**src/rtl/uart_transmitter.sv**
```systemverilog
// uart_transmitter: byte FIFO plus 8-bit serial framer, LSB first, optional parity, 1 or 2 stop bits
// Ports:
//   clk        system clock, rising edge
//   reset      asynchronous active-high; clears FIFO and FSM, forces the line high
//   enable     high allows new frames to start
//   in/valid   byte to queue; accepted when valid & ready at a rising edge
//   ready      FIFO has a free entry
//   out        registered serial line, idle high
//   busy       a frame is in progress
//   fifo_count bytes queued, excluding the frame in flight
module uart_transmitter #(
  parameter int CLOCK_RATE = 20000000,
  parameter int BAUD_RATE  = 9600,
  parameter int FIFO_DEPTH = 4,
  parameter int PARITY     = 0,
  parameter int STOP_BITS  = 1
) (
  input  logic                               clk,
  input  logic                               reset,
  input  logic                               enable,
  input  logic [7:0]                         in,
  input  logic                               valid,
  output logic                               ready,
  output logic                               out,
  output logic                               busy,
  output logic [$clog2(FIFO_DEPTH+1)-1:0]    fifo_count
);
  localparam int DIV = CLOCK_RATE / BAUD_RATE;
  localparam int CW  = $clog2(DIV);
  localparam int AW  = $clog2(FIFO_DEPTH);
  localparam int NW  = $clog2(FIFO_DEPTH+1);
  localparam logic [2:0] S_IDLE   = 3'd0;
  localparam logic [2:0] S_START  = 3'd1;
  localparam logic [2:0] S_DATA   = 3'd2;
  localparam logic [2:0] S_PARITY = 3'd3;
  localparam logic [2:0] S_STOP   = 3'd4;
  if (DIV < 2 || FIFO_DEPTH < 2 || (FIFO_DEPTH & (FIFO_DEPTH - 1)) != 0 ||
      PARITY < 0 || PARITY > 2 || STOP_BITS < 1 || STOP_BITS > 2) begin : g_bad_params
    $error("uart_transmitter: unsupported parameter combination");
  end
  logic [7:0]    r_mem [FIFO_DEPTH];
  logic [AW-1:0] r_wr;
  logic [AW-1:0] r_rd;
  logic [NW-1:0] r_count;
  logic [2:0]    r_state;
  logic [CW-1:0] r_baud;
  logic [2:0]    r_bit;
  logic [7:0]    r_shift;
  logic          r_par;
  logic          r_out;
  logic [7:0]    w_head;
  logic          w_push;
  logic          w_pop;
  logic          w_tick;
  logic          w_last_stop;
  logic          w_par;
  always_comb begin
    w_head      = r_mem[r_rd];
    w_push      = valid && ready;
    w_tick      = r_baud == CW'(DIV - 1);
    w_last_stop = r_state == S_STOP && w_tick && r_bit == 3'(STOP_BITS - 1);
    // a pop only ever happens from IDLE or on the final stop-bit tick, giving gapless back-to-back frames
    w_pop       = enable && r_count != '0 && (r_state == S_IDLE || w_last_stop);
    w_par       = PARITY == 2 ? ~^w_head : ^w_head;
  end
  assign ready      = r_count != NW'(FIFO_DEPTH);
  assign busy       = r_state != S_IDLE;
  assign out        = r_out;
  assign fifo_count = r_count;
  always_ff @(posedge clk) begin
    if (w_push) r_mem[r_wr] <= in;
  end
  always_ff @(posedge clk or posedge reset) begin
    if (reset) begin
      r_wr    <= '0;
      r_rd    <= '0;
      r_count <= '0;
    end else begin
      if (w_push) r_wr <= r_wr + AW'(1);
      if (w_pop) r_rd <= r_rd + AW'(1);
      r_count <= r_count + NW'(w_push) - NW'(w_pop);
    end
  end
  // the baud counter restarts at every bit boundary and rests at zero while idle
  always_ff @(posedge clk or posedge reset) begin
    if (reset) r_baud <= '0;
    else r_baud <= (r_state == S_IDLE || w_tick) ? '0 : r_baud + CW'(1);
  end
  always_ff @(posedge clk or posedge reset) begin
    if (reset) begin
      r_state <= S_IDLE;
      r_bit   <= '0;
      r_shift <= '0;
      r_par   <= 1'b0;
      r_out   <= 1'b1;
    end else if (w_pop) begin
      r_state <= S_START;
      r_bit   <= '0;
      r_shift <= w_head;
      r_par   <= w_par;
      r_out   <= 1'b0;
    end else begin
      case (r_state)
        S_START: if (w_tick) begin
          r_state <= S_DATA;
          r_bit   <= '0;
          r_out   <= r_shift[0];
        end
        S_DATA: if (w_tick) begin
          if (r_bit == 3'd7) begin
            r_state <= PARITY != 0 ? S_PARITY : S_STOP;
            r_bit   <= '0;
            r_out   <= PARITY != 0 ? r_par : 1'b1;
          end else begin
            r_bit   <= r_bit + 3'd1;
            r_shift <= r_shift >> 1;
            r_out   <= r_shift[1];
          end
        end
        S_PARITY: if (w_tick) begin
          r_state <= S_STOP;
          r_bit   <= '0;
          r_out   <= 1'b1;
        end
        S_STOP: if (w_tick) begin
          r_state <= w_last_stop ? S_IDLE : S_STOP;
          r_bit   <= w_last_stop ? 3'd0 : r_bit + 3'd1;
        end
        default: r_state <= S_IDLE;
      endcase
    end
  end
endmodule

```
**config.mk**
```make
export PLATFORM = asap7
export DESIGN_NAME = uart_transmitter
export DESIGN_NICKNAME = d
export VERILOG_FILES = /design/src/rtl/uart_transmitter.sv
export SDC_FILE = /design/constraint.sdc
export NUM_CORES = 1
export LEC_CHECK = 0
export BUFFER_PORTS_ARGS = -buffer_cell BUFx2_ASAP7_75t_R
export CAP_MARGIN = 20
export CORE_UTILIZATION = 60
export CORNER = WC
export CTS_CLUSTER_DIAMETER = 40
export DETAILED_ROUTE_END_ITERATION = 16
export GPL_TIMING_DRIVEN = 0
export PLACE_DENSITY = 0.87
export SLEW_MARGIN = 10
export SYNTH_ARGS = -nofsm -noshare
export SYNTH_HDL_FRONTEND = slang
export SYNTH_SLANG_ARGS = --single-unit
```
**constraint.sdc**
```tcl
# times in ps, capacitances in fF
create_clock -name clk -period 710 [get_ports clk]
set_input_delay 0 -clock clk [delete_from_list [all_inputs] [get_ports clk]]
set_output_delay 0 -clock clk [all_outputs]
set_load 3 [all_outputs]
```
==> Yosys cells after proc, flatten, opt, wreduce, memory -nomap -nowiden <==
Memories as Yosys holds them, arrays and structs flattened.
Cells that the tools add are included.
{ "totals": {"register_bits": 34, "latchBits": 0, "ram_bits": 32, "rom_bits": 0, "inputBits": 12, "out_inout_bits": 6, "word_cells": 77, "mem_count": 1} }
{ "memory_table": {"columns": ["name", "depth", "width", "read_ports", "rd_ports_with_merged_regs", "wr", "line_no", "source"], "rows": [
  ["r_mem", 4, 8, 1, 0, 1, "41", "logic [7:0] r_mem [FIFO_DEPTH];"]
]} }
{ "classes": {"add_sub_neg": 6, "multipliers": 0, "n_div": 0, "n_lt_le_gt_ge": 0, "eq_ne": 14, "shifts": 0, "mux": 28, "bitwise_logic": 0, "n_reduce_logical": 20} }
{ "ops": {"columns": ["cell", "n"], "rows": [
  ["two-way mux 3 bit", 13],
  ["two-way mux 8 bit", 4],
  ["!= test 3 bit, second input constant", 6],
  ["adder 12 x 1 -> 12 bit, second input constant", 1],
  ["equality test 12 bit, second input constant", 1],
  ["two-way mux 12 bit", 1],
  ["case mux 3 bit (4 select lines)", 1],
  ["case mux 3 bit (3 select lines)", 1],
  ["AND reduction 4 bit", 2],
  ["nonzero test 4 bit", 2],
  ["two-way mux 1 bit", 7],
  ["equality test 3 x 2 -> 1 bit, second input constant", 2],
  ["equality test 3 bit, second input constant", 2],
  ["zero test 3 bit", 2],
  ["nonzero test 3 bit", 2],
  ["logical AND 1 bit", 5],
  ["AND reduction 5 bit", 1],
  ["adder 2 x 1 -> 2 bit, second input constant", 2],
  ["nonzero test 2 bit", 2],
  ["adder 3 x 1 -> 3 bit", 1],
  ["adder 3 x 1 -> 3 bit, second input constant", 1],
  ["equality test 3 x 1 -> 1 bit, second input constant", 1],
  ["!= test 3 x 1 -> 1 bit, second input constant", 1],
  ["case mux 1 bit (3 select lines)", 1],
  ["other kinds (5)", 6]
]} }

==> Depth between registers and ports, before layout <==
Gate-level depths: netlist (run 1).
{ "logic_depth": {"depth_word": 7, "depth_mapped": 9} }

==> Worst setup path before layout (run 1) <==
Ideal clock, no wire load.
{ "synth_timing": {"path_kind": "register to register", "start": "register r_baud[7]", "end": "register r_count[2] (netlist: fifo_count[2])", "setup_ps": 34.7, "arrival_ps": 516.2, "required_time_ps": 675.3, "path_slack_ps": 159.1, "stages_incl_launch_ff": 10, "period_less_slack_ps": 550.9, "path_cell_list": "DFFASRHQNx1 AND2x2 AND5x1 BUFx2 AO21x1 AOI22x1 OR2x2 FAx1 XNOR2x2 XNOR2x2"} }
{ "synth_between": {"elab_chain_len": 6} }
{ "synth_rtl": {"columns": ["item", "line_no", "source"], "rows": [
  ["start, declared", "46", "logic [CW-1:0] r_baud;"],
  ["start signal, assigned", "87", "else r_baud <= (r_state == S_IDLE || w_tick) ? '0 : r_baud + CW'(1);"],
  ["equality test 12 bit", "60", "w_tick = r_baud == CW'(DIV - 1);"],
  ["logical AND 1 bit (2 in series)", "61", "w_last_stop = r_state == S_STOP && w_tick && r_bit == 3'(STOP_BITS - 1);"],
  ["logical OR 1 bit", "63", "w_pop = enable && r_count != '0 && (r_state == S_IDLE || w_last_stop);"],
  ["logical AND 1 bit", "63", null],
  ["subtractor 3 x 1 -> 3 bit", "81", "r_count <= r_count + NW'(w_push) - NW'(w_pop);"],
  ["end signal, assigned", "81", null],
  ["end, declared", "44", "logic [NW-1:0] r_count;"]
]} }
No other way between the ends.
A chain may end at the register's enable or synchronous reset.

==> Worst setup path after layout (run 1) <==
{ "layout_timing": {"start": "register r_baud[1]", "end": "register r_count[2] (netlist: fifo_count[2])"} }
The elaborated chain is that of the path after synthesis.

==> results of run 1 <==
[power groups by stage]
| stage | combinational (mW) | clock (mW) | sequential (mW) |
|---|---|---|---|
| final | 0.00664 | 0.0723 | 0.0684 |
| after CTS | 0.00649 | 0.0722 | 0.0684 |
| after global placement | 0.00402 | 0 | 0.0712 |
| after global routing | 0.00700 | 0.0758 | 0.0684 |
| after floorplan | 0.00247 | 0 | 0.0712 |
| after detailed placement | 0.00441 | 0 | 0.0712 |
[final cells by class]
type | count | area [um2]
buffer | 24 | 1.764
clock buffer | 14 | 1.925
clock inverter | 2 | 0.1458
fill | 388 | 21.40
inverter | 34 | 1.502
multi-input combinational | 243 | 24.29
sequential | 66 | 22.22
tap | 66 | 1.925
tie | 34 | 1.487
timing repair buffer | 55 | 4.170
[state kept, by name, indices dropped and copies added (netlist names)]
name and flops:
r_shift 8, r_baud 12, r_rd 2, r_mem 32, fifo_count 3, r_wr 2
out 1, r_bit 3, r_state 3
[per-layer routing]
layer  global-route usage (%)  routed length (um)
M2                      22.95                 331
M3                      19.36                 484
M4                      2.957                 107
M5                      2.765                  19
M6                          0                   0
M7                          0                   0
[worst max-delay path by stage]
stage / depth (start not counted) / startpoint / to
after global placement: 9 / r_baud[7]$_DFF_PP0_ / fifo_count[2]$_DFF_PP0_
after detailed placement: 9 / r_baud[7]$_DFF_PP0_ / fifo_count[2]$_DFF_PP0_
after CTS: 9 / r_baud[3]$_DFF_PP0_ / fifo_count[2]$_DFF_PP0_
final: 9 / r_baud[1]$_DFF_PP0_ / fifo_count[2]$_DFF_PP0_
after global routing: 9 / r_baud[3]$_DFF_PP0_ / fifo_count[2]$_DFF_PP0_
after floorplan: 9 / r_baud[7]$_DFF_PP0_ / fifo_count[2]$_DFF_PP0_
[layout by cell type (no fill, tap or decap)]
master	netlist	final
BUFx2	23	87
AO21x1	59	59
NOR2x1	38	38
DFFASRHQNx1	34	34
TIEHIx1	1	34
INVx1	34	33
DFFHQNx1	32	32
AND4x1	19	19
NAND2x1	19	19
OA211x2	19	19
AND3x1	16	16
AOI21x1	11	11
XNOR2x2	10	10
OAI21x1	9	9
OA21x2	8	8
AND2x2	7	7
OR5x1	6	6
OR3x1	6	6
AND5x1	5	5
OR2x2	5	5
INVx3	0	2
BUFx24	0	2
OA31x2	1	1
BUFx3	1	1
OR4x1	1	1
AOI22x1	1	1
XOR2x2	1	1
AND2x4	1	1
INVx2	0	1
FAx1	1	1
BUFx4f	0	1
BUFx10	0	1
BUFx12	0	1
[cell families (layout without fill, tap and decap cells)]
kind of cell | Yosys count | in the layout | synth area share (%)
other cells | 1 | 34 | 0.08782
buf+inv | 58 | 129 | 6.528
fa+ha+maj | 1 | 1 | 0.4098
xor+xnor | 11 | 11 | 3.542
simple gates | 123 | 123 | 22.95
compound gates | 108 | 108 | 21.87
flops | 66 | 66 | 44.61
[stage by stage]
step / util, % / cell area, um2
after global routing: 73.52 / 59.43
final: 73.52 / 59.43
after global placement: 67.32 / 54.41
after detailed placement: 67.62 / 54.66
after floorplan: - / 51.25
after CTS: 73.52 / 59.43
[worst max-delay path, delay by kind of cell (launching register included)]
kind / cells / cell delay [ps]
AOI/OAI and AO/OA: 2 / 102
adders and majority gates: 1 / 35
xor gates and xnor gates: 2 / 107
and+or+nand+nor: 3 / 141
buffers and inverters: 1 / 52
DFF: 1 / 134
[timing repair]
item,CTS,global route
hold endpoints to repair,67,0
hold buffers,37,0
setup buffers,0,0
[synthesized netlist by cell type, types with 5 or more instances]
library cell / instances / area, um2
AO21x1: 59 / 5.161
NOR2x1: 38 / 3.324
DFFASRHQNx1: 34 / 12.89
INVx1: 34 / 1.487
DFFHQNx1: 32 / 9.331
BUFx2: 23 / 1.677
AND4x1: 19 / 1.939
NAND2x1: 19 / 1.662
OA211x2: 19 / 2.216
AND3x1: 16 / 1.400
AOI21x1: 11 / 1.283
XNOR2x2: 10 / 1.604
OAI21x1: 9 / 1.050
OA21x2: 8 / 0.8165
AND2x2: 7 / 0.6124
OR3x1: 6 / 0.5249
OR5x1: 6 / 0.6998
AND5x1: 5 / 0.5832
OR2x2: 5 / 0.4374
==> metrics.md, run 1 <==
| Metric | Value |
|---|---|
| Crit Path Max Fanout | `10` |
| Critical Path Most Common Cell | `XNOR2x2` |
| Row cnt | `33` |
| Final Slew Violations | `0` |
| Status | `complete, no violations` |
| Iter 0 DRT Violations | `88` |
| Worst flop-to-flop path endpoint | `fifo_count[2]$_DFF_PP0_` |
| Worst Max-Slew Pin Slew | `120.8 ps` |
| CTS Sinks | `66` |
| Share of post-route cells with drive strength above 1 | `31.36%` |
| Worst path slowest cell | `DFFASRHQNx1` |
| Port buffer count | `17` |
| Reg2reg path depth | `9` |
| Global-route wire length before repair | `1553 um` |
| Worst Setup End Kind | `flop` |
| Vias in the first global route | `3,384` |
| Avg WL per Cell | `1.751 um` |
| Die X | `11.11 um` |
| Final hold vios | `0` |
| Dpl hpwl | `635.7 um` |
| Area growth syn-to-layout | `19.32%` |
| CTS tree | `done` |
| # setup viols final | `0` |
| Hold path depth | `5` |
| Drt first pass iters | `4` |
| Max Fclk | `1.664 GHz` |
| Ys Warns | `1` |
| Period utilization | `84.67%` |
| Clock Power Share | `49.1%` |
| Worst path required time | `779 ps` |
| Place WS | `121.5 ps` |
| Unrepaired setup endpoints after global routing | `no` |
| Number of buffers created by CTS | `9` |
| Setup tns final | `0 ps` |
| Leakage | `749.8 nW` |
| Asr flop ratio synth | `51.52%` |
| End of the worst hold path | `fifo_count[1]$_DFF_PP0_` |
| Final GP Congestion | `0.5635` |
| Total Routed Length | `942 um` |
| Switching share of power | `23.85%` |
| CP peak stage delay | `134 ps` |
| Area of the core | `80.83 um2` |
| Post-Syn Area | `49.81 um2` |
| Worst Hold Class | `in -> reg` |
| Total power | `0.1474 mW` |
| Synthesized flop and latch total | `66` |
| Die area | `123.4 um2` |
| Clk root buf | `BUFx2` |
| Syn Inst Count | `368` |
| Boundary Pins | `18` |
| Resized Gates After CTS | `0` |
| Drt drc | `0` |
| Hold_sp | `valid` |
| Comb power frac | `4.5%` |
| ANT cells | `0` |
| Skew-Pair Late Insertion Delay | `98 ps` |
| Clock Skew | `10.05 ps` |
| Final hold slack | `6.304 ps` |
| ANT nets after route | `0` |
| Largest net degree at the start of global routing | `20` |
| Initial Util | `61.62%` |
| Rel. slew slack | `62.25%` |
| Die height | `11.11 um` |
| Main synth FF type | `DFFASRHQNx1` |
| Placed cells | `485` |
| Vias | `3,768` |
| Period minus WS final | `601.1 ps` |
| P_sw | `0.03516 mW` |
| Finished Layout Cells | `538` |
| Max H-tree Level | `3` |
| Cell Chain, Critical Path | `NOR2x1, AND5x1, BUFx2, AO21x1, AOI22x1, OR2x2, FAx1, XNOR2x2, XNOR2x2` |
| Critical Path Start Type | `flop` |
| Sequential area share after synthesis | `44.61%` |
| Post-layout worst setup margin | `108.9 ps` |
| MaxCap Viol Count | `0` |
| Worst r2r src | `r_baud[1]$_DFF_PP0_` |
| CP Data Arrival Time | `670 ps` |
| CP Class | `reg -> reg` |
| PD cells | `2480 nW/um2` |
| Final #Nets | `480` |
| Overall Global Routing Usage | `9.828%` |
| Flop pwr share | `46.4%` |
| Mapped Avg Cell Area | `0.1353 um2` |
| Via-to-Cell Ratio | `7.004` |
| GRT overflow | `0` |
| CTS max path bufs | `2` |
| Worst VDD drop | `0.8339 mV` |
| R2R setup slack | `109 ps` |
| Clock transition at path regs | `54 ps` |
| Netlist cell types | `27` |
| P_int | `0.1115 mW` |
Power figures use the tool's default switching activity.
==> run 2, diff against run 1 <==
ABC_AREA = 1   (was not set)
clock period = 575 ps   (was 710 ps; I/O delays follow)
==> run 2 against run 1 <==
  * Synthesized cell count is 6.3% higher
  * Sequential share of layout area is 1.9 points lower
  * Critical path type unchanged
  * Flip-flop and latch count stayed put
  * Highest routed layer is now M6
  * Count of clock-buffer cells in the layout is 2 lower
  * Cell count is 5.2% higher
  * Combinational power is 24% higher
  * Total power is 31% higher
==> metrics.md, run 2 <==
| Metric | Value |
|---|---|
| Crit Path Max Fanout | `4 (-6)` |
| Global-route wire length before repair | `1593 um (+2.6%)` |
| CP Class | `reg -> reg` |
| Die area | `128.1 um2 (+3.8%)` |
| Overall Global Routing Usage | `9.727% (-0.10 points)` |
| Resized Gates After CTS | `0 (unchanged)` |
| Max Fclk | `1.838 GHz (+10%)` |
| Finished Layout Cells | `566 (+5.2%)` |
| Worst path slowest cell | `DFFASRHQNx1` |
| Number of buffers created by CTS | `9 (unchanged)` |
| Post-layout worst setup margin | `30.86 ps (-78.01 ps)` |
| Share of post-route cells with drive strength above 1 | `30.32% (-1.0 points)` |
| Area of the core | `85.26 um2 (+5.5%)` |
| Setup tns final | `0 ps (unchanged)` |
| Final #Nets | `506 (+5.4%)` |
| Clock transition at path regs | `58 ps (+4 ps)` |
| Worst Setup End Kind | `flop` |
| ANT nets after route | `0 (unchanged)` |
| Mapped Avg Cell Area | `0.1333 um2 (-1.5%)` |
| Iter 0 DRT Violations | `112 (+27%)` |
| Reg2reg path depth | `10 (+1)` |
| Vias in the first global route | `3,591 (+6.1%)` |
| Clock Skew | `11.23 ps (+1.183 ps)` |
| Die height | `11.32 um (+1.9%)` |
| Worst r2r src | `r_state[0]$_DFFE_PP0P_` |
| Most common cell after layout, fill and taps aside | `NAND2x1` |
| Via-to-Cell Ratio | `6.447 (-7.9%)` |
| CTS tree | `done` |
| Leakage | `782.7 nW (+4.4%)` |
| Die X | `11.32 um (+1.9%)` |
| Dpl hpwl | `631.5 um (-0.66%)` |
| Total Routed Length | `931 um (-1.2%)` |
| Row cnt | `34 (+3.0%)` |
| ANT cells | `0 (unchanged)` |
| Setup repair bufs after CTS | `0 (unchanged)` |
| Final Util | `73.36% (-0.16 points)` |
| Clock Power Share | `52.0% (+2.9 points)` |
| CP peak stage delay | `128 ps (-6 ps)` |
| Main synth FF type | `DFFASRHQNx1` |
| Placed cells | `511 (+5.4%)` |
| Final hold slack | `5.458 ps (-0.8466 ps)` |
| Place WS | `37.28 ps (-84.23 ps)` |
| Final hold vios | `0 (unchanged)` |
| Worst flop-to-flop path endpoint | `fifo_count[2]$_DFF_PP0_` |
| Most common cell in the netlist | `NAND2x1` |
| Skew-Pair Late Insertion Delay | `101 ps (+3 ps)` |
| PD cells | `3089 nW/um2 (+25%)` |
| Vias | `3,649 (-3.2%)` |
| Switching share of power | `24.88% (+1.0 points)` |
| Cell Chain, Critical Path | `NAND2x2, NOR2x1, AND3x1, INVx1, OAI21x1, NAND3x1, AO21x1, FAx1, XOR2x2, XOR2x2` |
| Critical Path Most Common Cell | `XOR2x2` |
| Period utilization | `94.63% (+10 points)` |
| R2R setup slack | `31 ps (-78 ps)` |
| Syn Inst Count | `391 (+6.3%)` |
| Synth cell count leaders | `NAND2x1, INVx1, DFFASRHQNx1` |
| Drt first pass iters | `4 (unchanged)` |
| Flop pwr share | `43.7% (-2.7 points)` |
| Comb power frac | `4.3% (-0.2 points)` |
| MaxCap Viol Count | `0 (unchanged)` |
| Largest register FFs | `32 (unchanged)` |
| Post-Syn Area | `52.12 um2 (+4.7%)` |
| Period minus WS final | `544.1 ps (-56.99 ps)` |
| P_int | `0.1444 mW (+29%)` |
| Yosys top cell area share | `24.73% (-1.2 points)` |
| CTS max path bufs | `2 (unchanged)` |
| CTS Sinks | `66 (unchanged)` |
| Top reg by flops | `r_mem` |
| CP Data Arrival Time | `622 ps (-48 ps)` |
| Netlist cell types | `29 (+7.4%)` |
| Max H-tree Level | `3 (unchanged)` |
| GRT overflow | `0 (unchanged)` |
| Clk root buf | `BUFx2` |
| Worst path required time | `653 ps (-126 ps)` |
| P_sw | `0.04807 mW (+37%)` |
| Largest net degree at the start of global routing | `16 (-20%)` |
| Synthesized flop and latch total | `66 (unchanged)` |
| Worst Hold Class | `in -> async` |
| Most frequent cells in the layout | `NAND2x1, BUFx2, INVx1` |
| Number of buffers and inverters on the critical path | `1 (unchanged)` |
| Worst Max-Slew Pin Slew | `135.7 ps (+14.87 ps)` |
| # setup viols final | `0 (unchanged)` |
| Final Slew Violations | `0 (unchanged)` |
| Synth area leaders | `DFFASRHQNx1, DFFHQNx1, NAND2x1` |
| Avg WL per Cell | `1.645 um (-6.1%)` |
| Critical Path Start Type | `flop` |
| Asr flop ratio synth | `51.52% (unchanged)` |
| Area leader, netlist | `DFFASRHQNx1` |
| Worst VDD drop | `2.009 mV (+140%)` |
| Port buffer count | `17 (unchanged)` |
| Top flop regs | `r_mem (32), r_baud (12), r_shift (8)` |
| Status | `complete, no violations` |
| Post-CTS Hold Buffers | `39 (+5.4%)` |
| Drt drc | `0 (unchanged)` |
| Sequential area share after synthesis | `42.63% (-2.0 points)` |
| Layout fillers | `394 (+1.5%)` |
| Initial Util | `61.13% (-0.48 points)` |
| Unrepaired setup endpoints after global routing | `no` |
| Final GP Congestion | `0.5287 (-6.2%)` |
| Ys Warns | `1 (unchanged)` |
| Boundary Pins | `18 (unchanged)` |
| Family with the most delay on the worst path | `simple AND/OR/NAND/NOR gates` |
| Rel. slew slack | `57.60% (-4.6 points)` |
| Area growth syn-to-layout | `20.00%` |
run 2: cell count changes after synthesis, moves of 18 or more:
cell and delta:
BUFx2 -19, OA211x2 -19, NAND2x1 +53, AO21x1 -30, OA21x2 +20, AND4x1 -18
run 2: tightest hold or removal path: stages:
cell	delay [ps]
BUFx2	23
BUFx2	26
BUFx2	27
BUFx2	28
INVx2	15
BUFx6f	32
run 2: kinds of logic (layout without fill, tap and decap cells):
logic type	Yosys count	count (layout)	share of synthesized area, %
fa+ha+maj	1	1	0.3916
compound gates	87	87	17.17
flops	66	66	42.63
simple gates	161	161	30.41
other cells	1	34	0.08392
buf+inv	68	142	7.161
xor+xnor	7	7	2.154
run 2: cell type report:
type / instances / area, um2 / area share (%)
Tap cell: 68 / 1.983 / 3.170
Clock inverter: 4 / 0.5832 / 0.9324
Buffer: 12 / 1.166 / 1.865
Sequential cell: 66 / 22.22 / 35.52
Inverter: 56 / 2.581 / 4.126
Multi-Input combinational cell: 256 / 26.13 / 41.77
Tie cell: 34 / 1.487 / 2.378
Timing Repair Buffer: 58 / 4.432 / 7.086
Clock buffer: 12 / 1.968 / 3.147
run 2: per-layer routing:
layer  vias up  share of wire [%]  routed length (um)  GRT usage, %
M3         211                 54                 506         21.30
M1        1418                  -                   -             -
M4          17                8.3                  77         2.634
M5           3                1.9                  18         2.265
M7           -                  0                   0             0
M6           0               0.21                   2             0
M2        2000                 35                 327         20.99
run 2: how the worst max path moves through the flow:
stage / startpoint / end / slack, ps / cells past startpoint
4_1_cts: r_state[0]$_DFFE_PP0P_ / fifo_count[2]$_DFF_PP0_ / 33 / 10
2_1_floorplan: r_state[0]$_DFFE_PP0P_ / fifo_count[2]$_DFF_PP0_ / 62 / 10
3_5_place_dp: r_state[0]$_DFFE_PP0P_ / fifo_count[2]$_DFF_PP0_ / 37 / 10
6_report: r_state[0]$_DFFE_PP0P_ / fifo_count[2]$_DFF_PP0_ / 31 / 10
3_3_place_gp: r_state[0]$_DFFE_PP0P_ / fifo_count[2]$_DFF_PP0_ / 43 / 10
5_1_grt: r_state[0]$_DFFE_PP0P_ / fifo_count[2]$_DFF_PP0_ / 15 / 10
run 2: power by group through the flow:
stage | Sequential [mW] | Combinational [mW] | Clock [mW]
floorplan | 0.0878 | 0.00286 | 0
CTS | 0.0844 | 0.00806 | 0.100
global route | 0.0845 | 0.00869 | 0.104
detailed placement | 0.0878 | 0.00529 | 0
finish | 0.0844 | 0.00825 | 0.101
global placement | 0.0878 | 0.00469 | 0
run 2: metrics by stage:
step                cell area, um2  power, mW
floorplan                    53.57    0.09069
global placement             56.79    0.09252
detailed placement           57.15    0.09310
CTS                          62.55     0.1925
global route                 62.55     0.1967
finish                       62.55     0.1932
==> run 3, diff against run 2 <==
CTS_BUF_LIST = BUFx2_ASAP7_75t_R   (was not set)
==> run 3 against run 2 <==
  * Routed wire length is 2.5% lower
  * Largest cell class unchanged
  * Worst setup slack improved by 0.33 ps
  * Fmax barely moved
  * Critical path type unchanged
  * Worst hold slack better by 1.2 ps
  * Sequential share of layout area up 0.61 points
  * Die area did not move
  * Cell area shrank 1.7%
  * Clock power fell by 39%
  * Sequential power is essentially flat
  * Count of clock-buffer cells in the layout down 3
  * Non-clock buffer count is the same
==> metrics.md, run 3 (synthesis results as in run 2) <==
| Metric | Value |
|---|---|
| Max Fclk | `1.839 GHz (about the same)` |
| Via-to-Cell Ratio | `6.360 (-1.3%)` |
| Max H-tree Level | `3 (unchanged)` |
| Clk root buf | `BUFx2` |
| Worst VDD drop | `1.053 mV (-48%)` |
| Critical Path Start Type | `flop` |
| Most common cell after layout, fill and taps aside | `NAND2x1` |
| P_sw | `0.04764 mW (-0.89%)` |
| Initial Util | `61.13% (unchanged)` |
| Die height | `11.32 um (unchanged)` |
| Post-route cell area | `61.50 um2 (-1.7%)` |
| Area of the core | `85.26 um2 (unchanged)` |
| Number of buffers created by CTS | `9 (unchanged)` |
| Place WS | `37.28 ps (unchanged)` |
| Vias in the first global route | `3,570 (-0.58%)` |
| CP Class | `reg -> reg` |
| Switching share of power | `30.91% (+6.0 points)` |
| ANT nets after route | `0 (unchanged)` |
| Top flop regs | `r_mem (32), r_baud (12), r_shift (8)` |
| Final hold vios | `0 (unchanged)` |
| P_int | `0.1057 mW (-27%)` |
| Leakage | `757.2 nW (-3.3%)` |
| Worst Max-Slew Pin Slew | `134.7 ps (-0.9618 ps)` |
| Die X | `11.32 um (unchanged)` |
| Worst Setup End Kind | `flop` |
| CP Data Arrival Time | `621 ps (about the same)` |
| Flop pwr share | `54.8% (+11 points)` |
| Clock Skew | `10.16 ps (-1.068 ps)` |
| MaxCap Viol Count | `0 (unchanged)` |
| Drt drc | `0 (unchanged)` |
| CTS tree | `done` |
| GRT overflow | `0 (unchanged)` |
| CTS Sinks | `66 (unchanged)` |
| R2R setup slack | `31 ps (about the same)` |
| Total Routed Length | `908 um (-2.5%)` |
| Share of post-route cells with drive strength above 1 | `30.32% (unchanged)` |
| Clock transition at path regs | `58 ps (about the same)` |
| Skew-Pair Late Insertion Delay | `99 ps (-2 ps)` |
| Drt first pass iters | `4 (unchanged)` |
| CTS max path bufs | `2 (unchanged)` |
| Total power | `0.1541 mW (-20%)` |
| Post-layout worst setup margin | `31.19 ps (+0.3333 ps)` |
| # setup viols final | `0 (unchanged)` |
| Layout fillers | `408 (+3.6%)` |
| Iter 0 DRT Violations | `101 (-9.8%)` |
| Worst Hold Class | `in -> async` |
| Die area | `128.1 um2 (unchanged)` |
| Vias | `3,600 (-1.3%)` |
| Period utilization | `94.58% (about the same)` |
| Worst path required time | `652 ps (about the same)` |
| Final #Nets | `506 (unchanged)` |
| Largest register FFs | `32 (unchanged)` |
| Final Slew Violations | `0 (unchanged)` |
| Overall Global Routing Usage | `9.462% (-0.26 points)` |
| Boundary Pins | `18 (unchanged)` |
| Crit Path Max Fanout | `4 (unchanged)` |
| Top reg by flops | `r_mem` |
| Row cnt | `34 (unchanged)` |
| Setup tns final | `0 ps (unchanged)` |
| Placed Area | `57.15 um2 (unchanged)` |
| Dpl hpwl | `631.5 um (unchanged)` |
| Avg WL per Cell | `1.604 um (-2.5%)` |
| Clock Power Share | `39.9% (-12 points)` |
| Rel. slew slack | `57.90% (+0.30 points)` |
| ANT cells | `0 (unchanged)` |
| Comb power frac | `5.3% (+1.0 points)` |
| PD cells | `2507 nW/um2 (-19%)` |
| Finished Layout Cells | `566 (unchanged)` |
| Area growth syn-to-layout | `17.99%` |
| Most frequent cells in the layout | `NAND2x1, BUFx2, INVx1` |
| Final GP Congestion | `0.5287 (unchanged)` |
| Global-route wire length before repair | `1552 um (-2.6%)` |
| Largest net degree at the start of global routing | `16 (unchanged)` |
| Placed cells | `511 (unchanged)` |
| Port buffer count | `17 (unchanged)` |
| Unrepaired setup endpoints after global routing | `no` |
| Setup repair bufs after CTS | `0 (unchanged)` |
| Status | `complete, no violations` |
| Period minus WS final | `543.8 ps (-0.3333 ps)` |
==> run 3: path summary, 6_finish.rpt <==
kind	start	end	depth (start not counted)
worst min register to register	r_mem[0][7]$_DFFE_PP_	r_mem[0][7]$_DFFE_PP_	2
worst min-delay path	reset	r_bit[1]$_DFFE_PP0P_	6
worst max register to register	r_state[0]$_DFFE_PP0P_	fifo_count[2]$_DFF_PP0_	10
max in group asynchronous	reset	out$_DFFE_PP1P_	6
min in group clk	enable	r_state[0]$_DFFE_PP0P_	5
worst max-delay path	r_state[0]$_DFFE_PP0P_	fifo_count[2]$_DFF_PP0_	10
==> run 3: area by class of cell <==
cell class / count / area, um2 / share of cell area [%]
clock buffers: 9 / 0.6561 / 1.067
clock inverters: 7 / 0.8456 / 1.375
well taps: 68 / 1.983 / 3.224
plain buffers: 12 / 1.166 / 1.897
multi-input cells: 256 / 26.13 / 42.48
inverters: 56 / 2.581 / 4.196
repair buffers: 58 / 4.432 / 7.207
tie cells: 34 / 1.487 / 2.418
flip-flops and latches: 66 / 22.22 / 36.13
==> run 3: repair_timing <==
action                    CTS  global route
hold endpoints to repair   74             0
resized for setup           0             0
hold buffers               39             0
==> run 3: critical path, stage by stage (launching register included) <==
cell and delay, ps:
DFFASRHQNx1 128, NAND2x2 29, NOR2x1 31, AND3x1 61
INVx1 27, OAI21x1 34, NAND3x1 34, AO21x1 45
FAx1 36, XOR2x2 50, XOR2x2 48
==> run 3: metal layers <==
metal | track usage, % | wire length (um)
M2 | 20.45 | 328
M3 | 20.69 | 488
M4 | 2.152 | 72
M5 | 2.665 | 20
M6 | 0 | 0
M7 | 0 | 0
==> run 3: power groups by stage <==
stage                     logic (mW)  clock network [mW]  registers [mW]
after global routing         0.00867              0.0645          0.0845
after detailed placement     0.00529                   0          0.0878
after floorplan              0.00286                   0          0.0878
after CTS                    0.00806              0.0613          0.0844
after global placement       0.00469                   0          0.0878
final                        0.00822              0.0615          0.0844
==> run 3: per-stage QoR <==
step           utilization [%]  hold slack [ps]
3_5_place_dp             67.03            21.47
2_1_floorplan                -            12.72
4_1_cts                  72.13            3.040
6_report                 72.13            6.684
3_3_place_gp             66.60            45.22
5_1_grt                  72.13            2.717
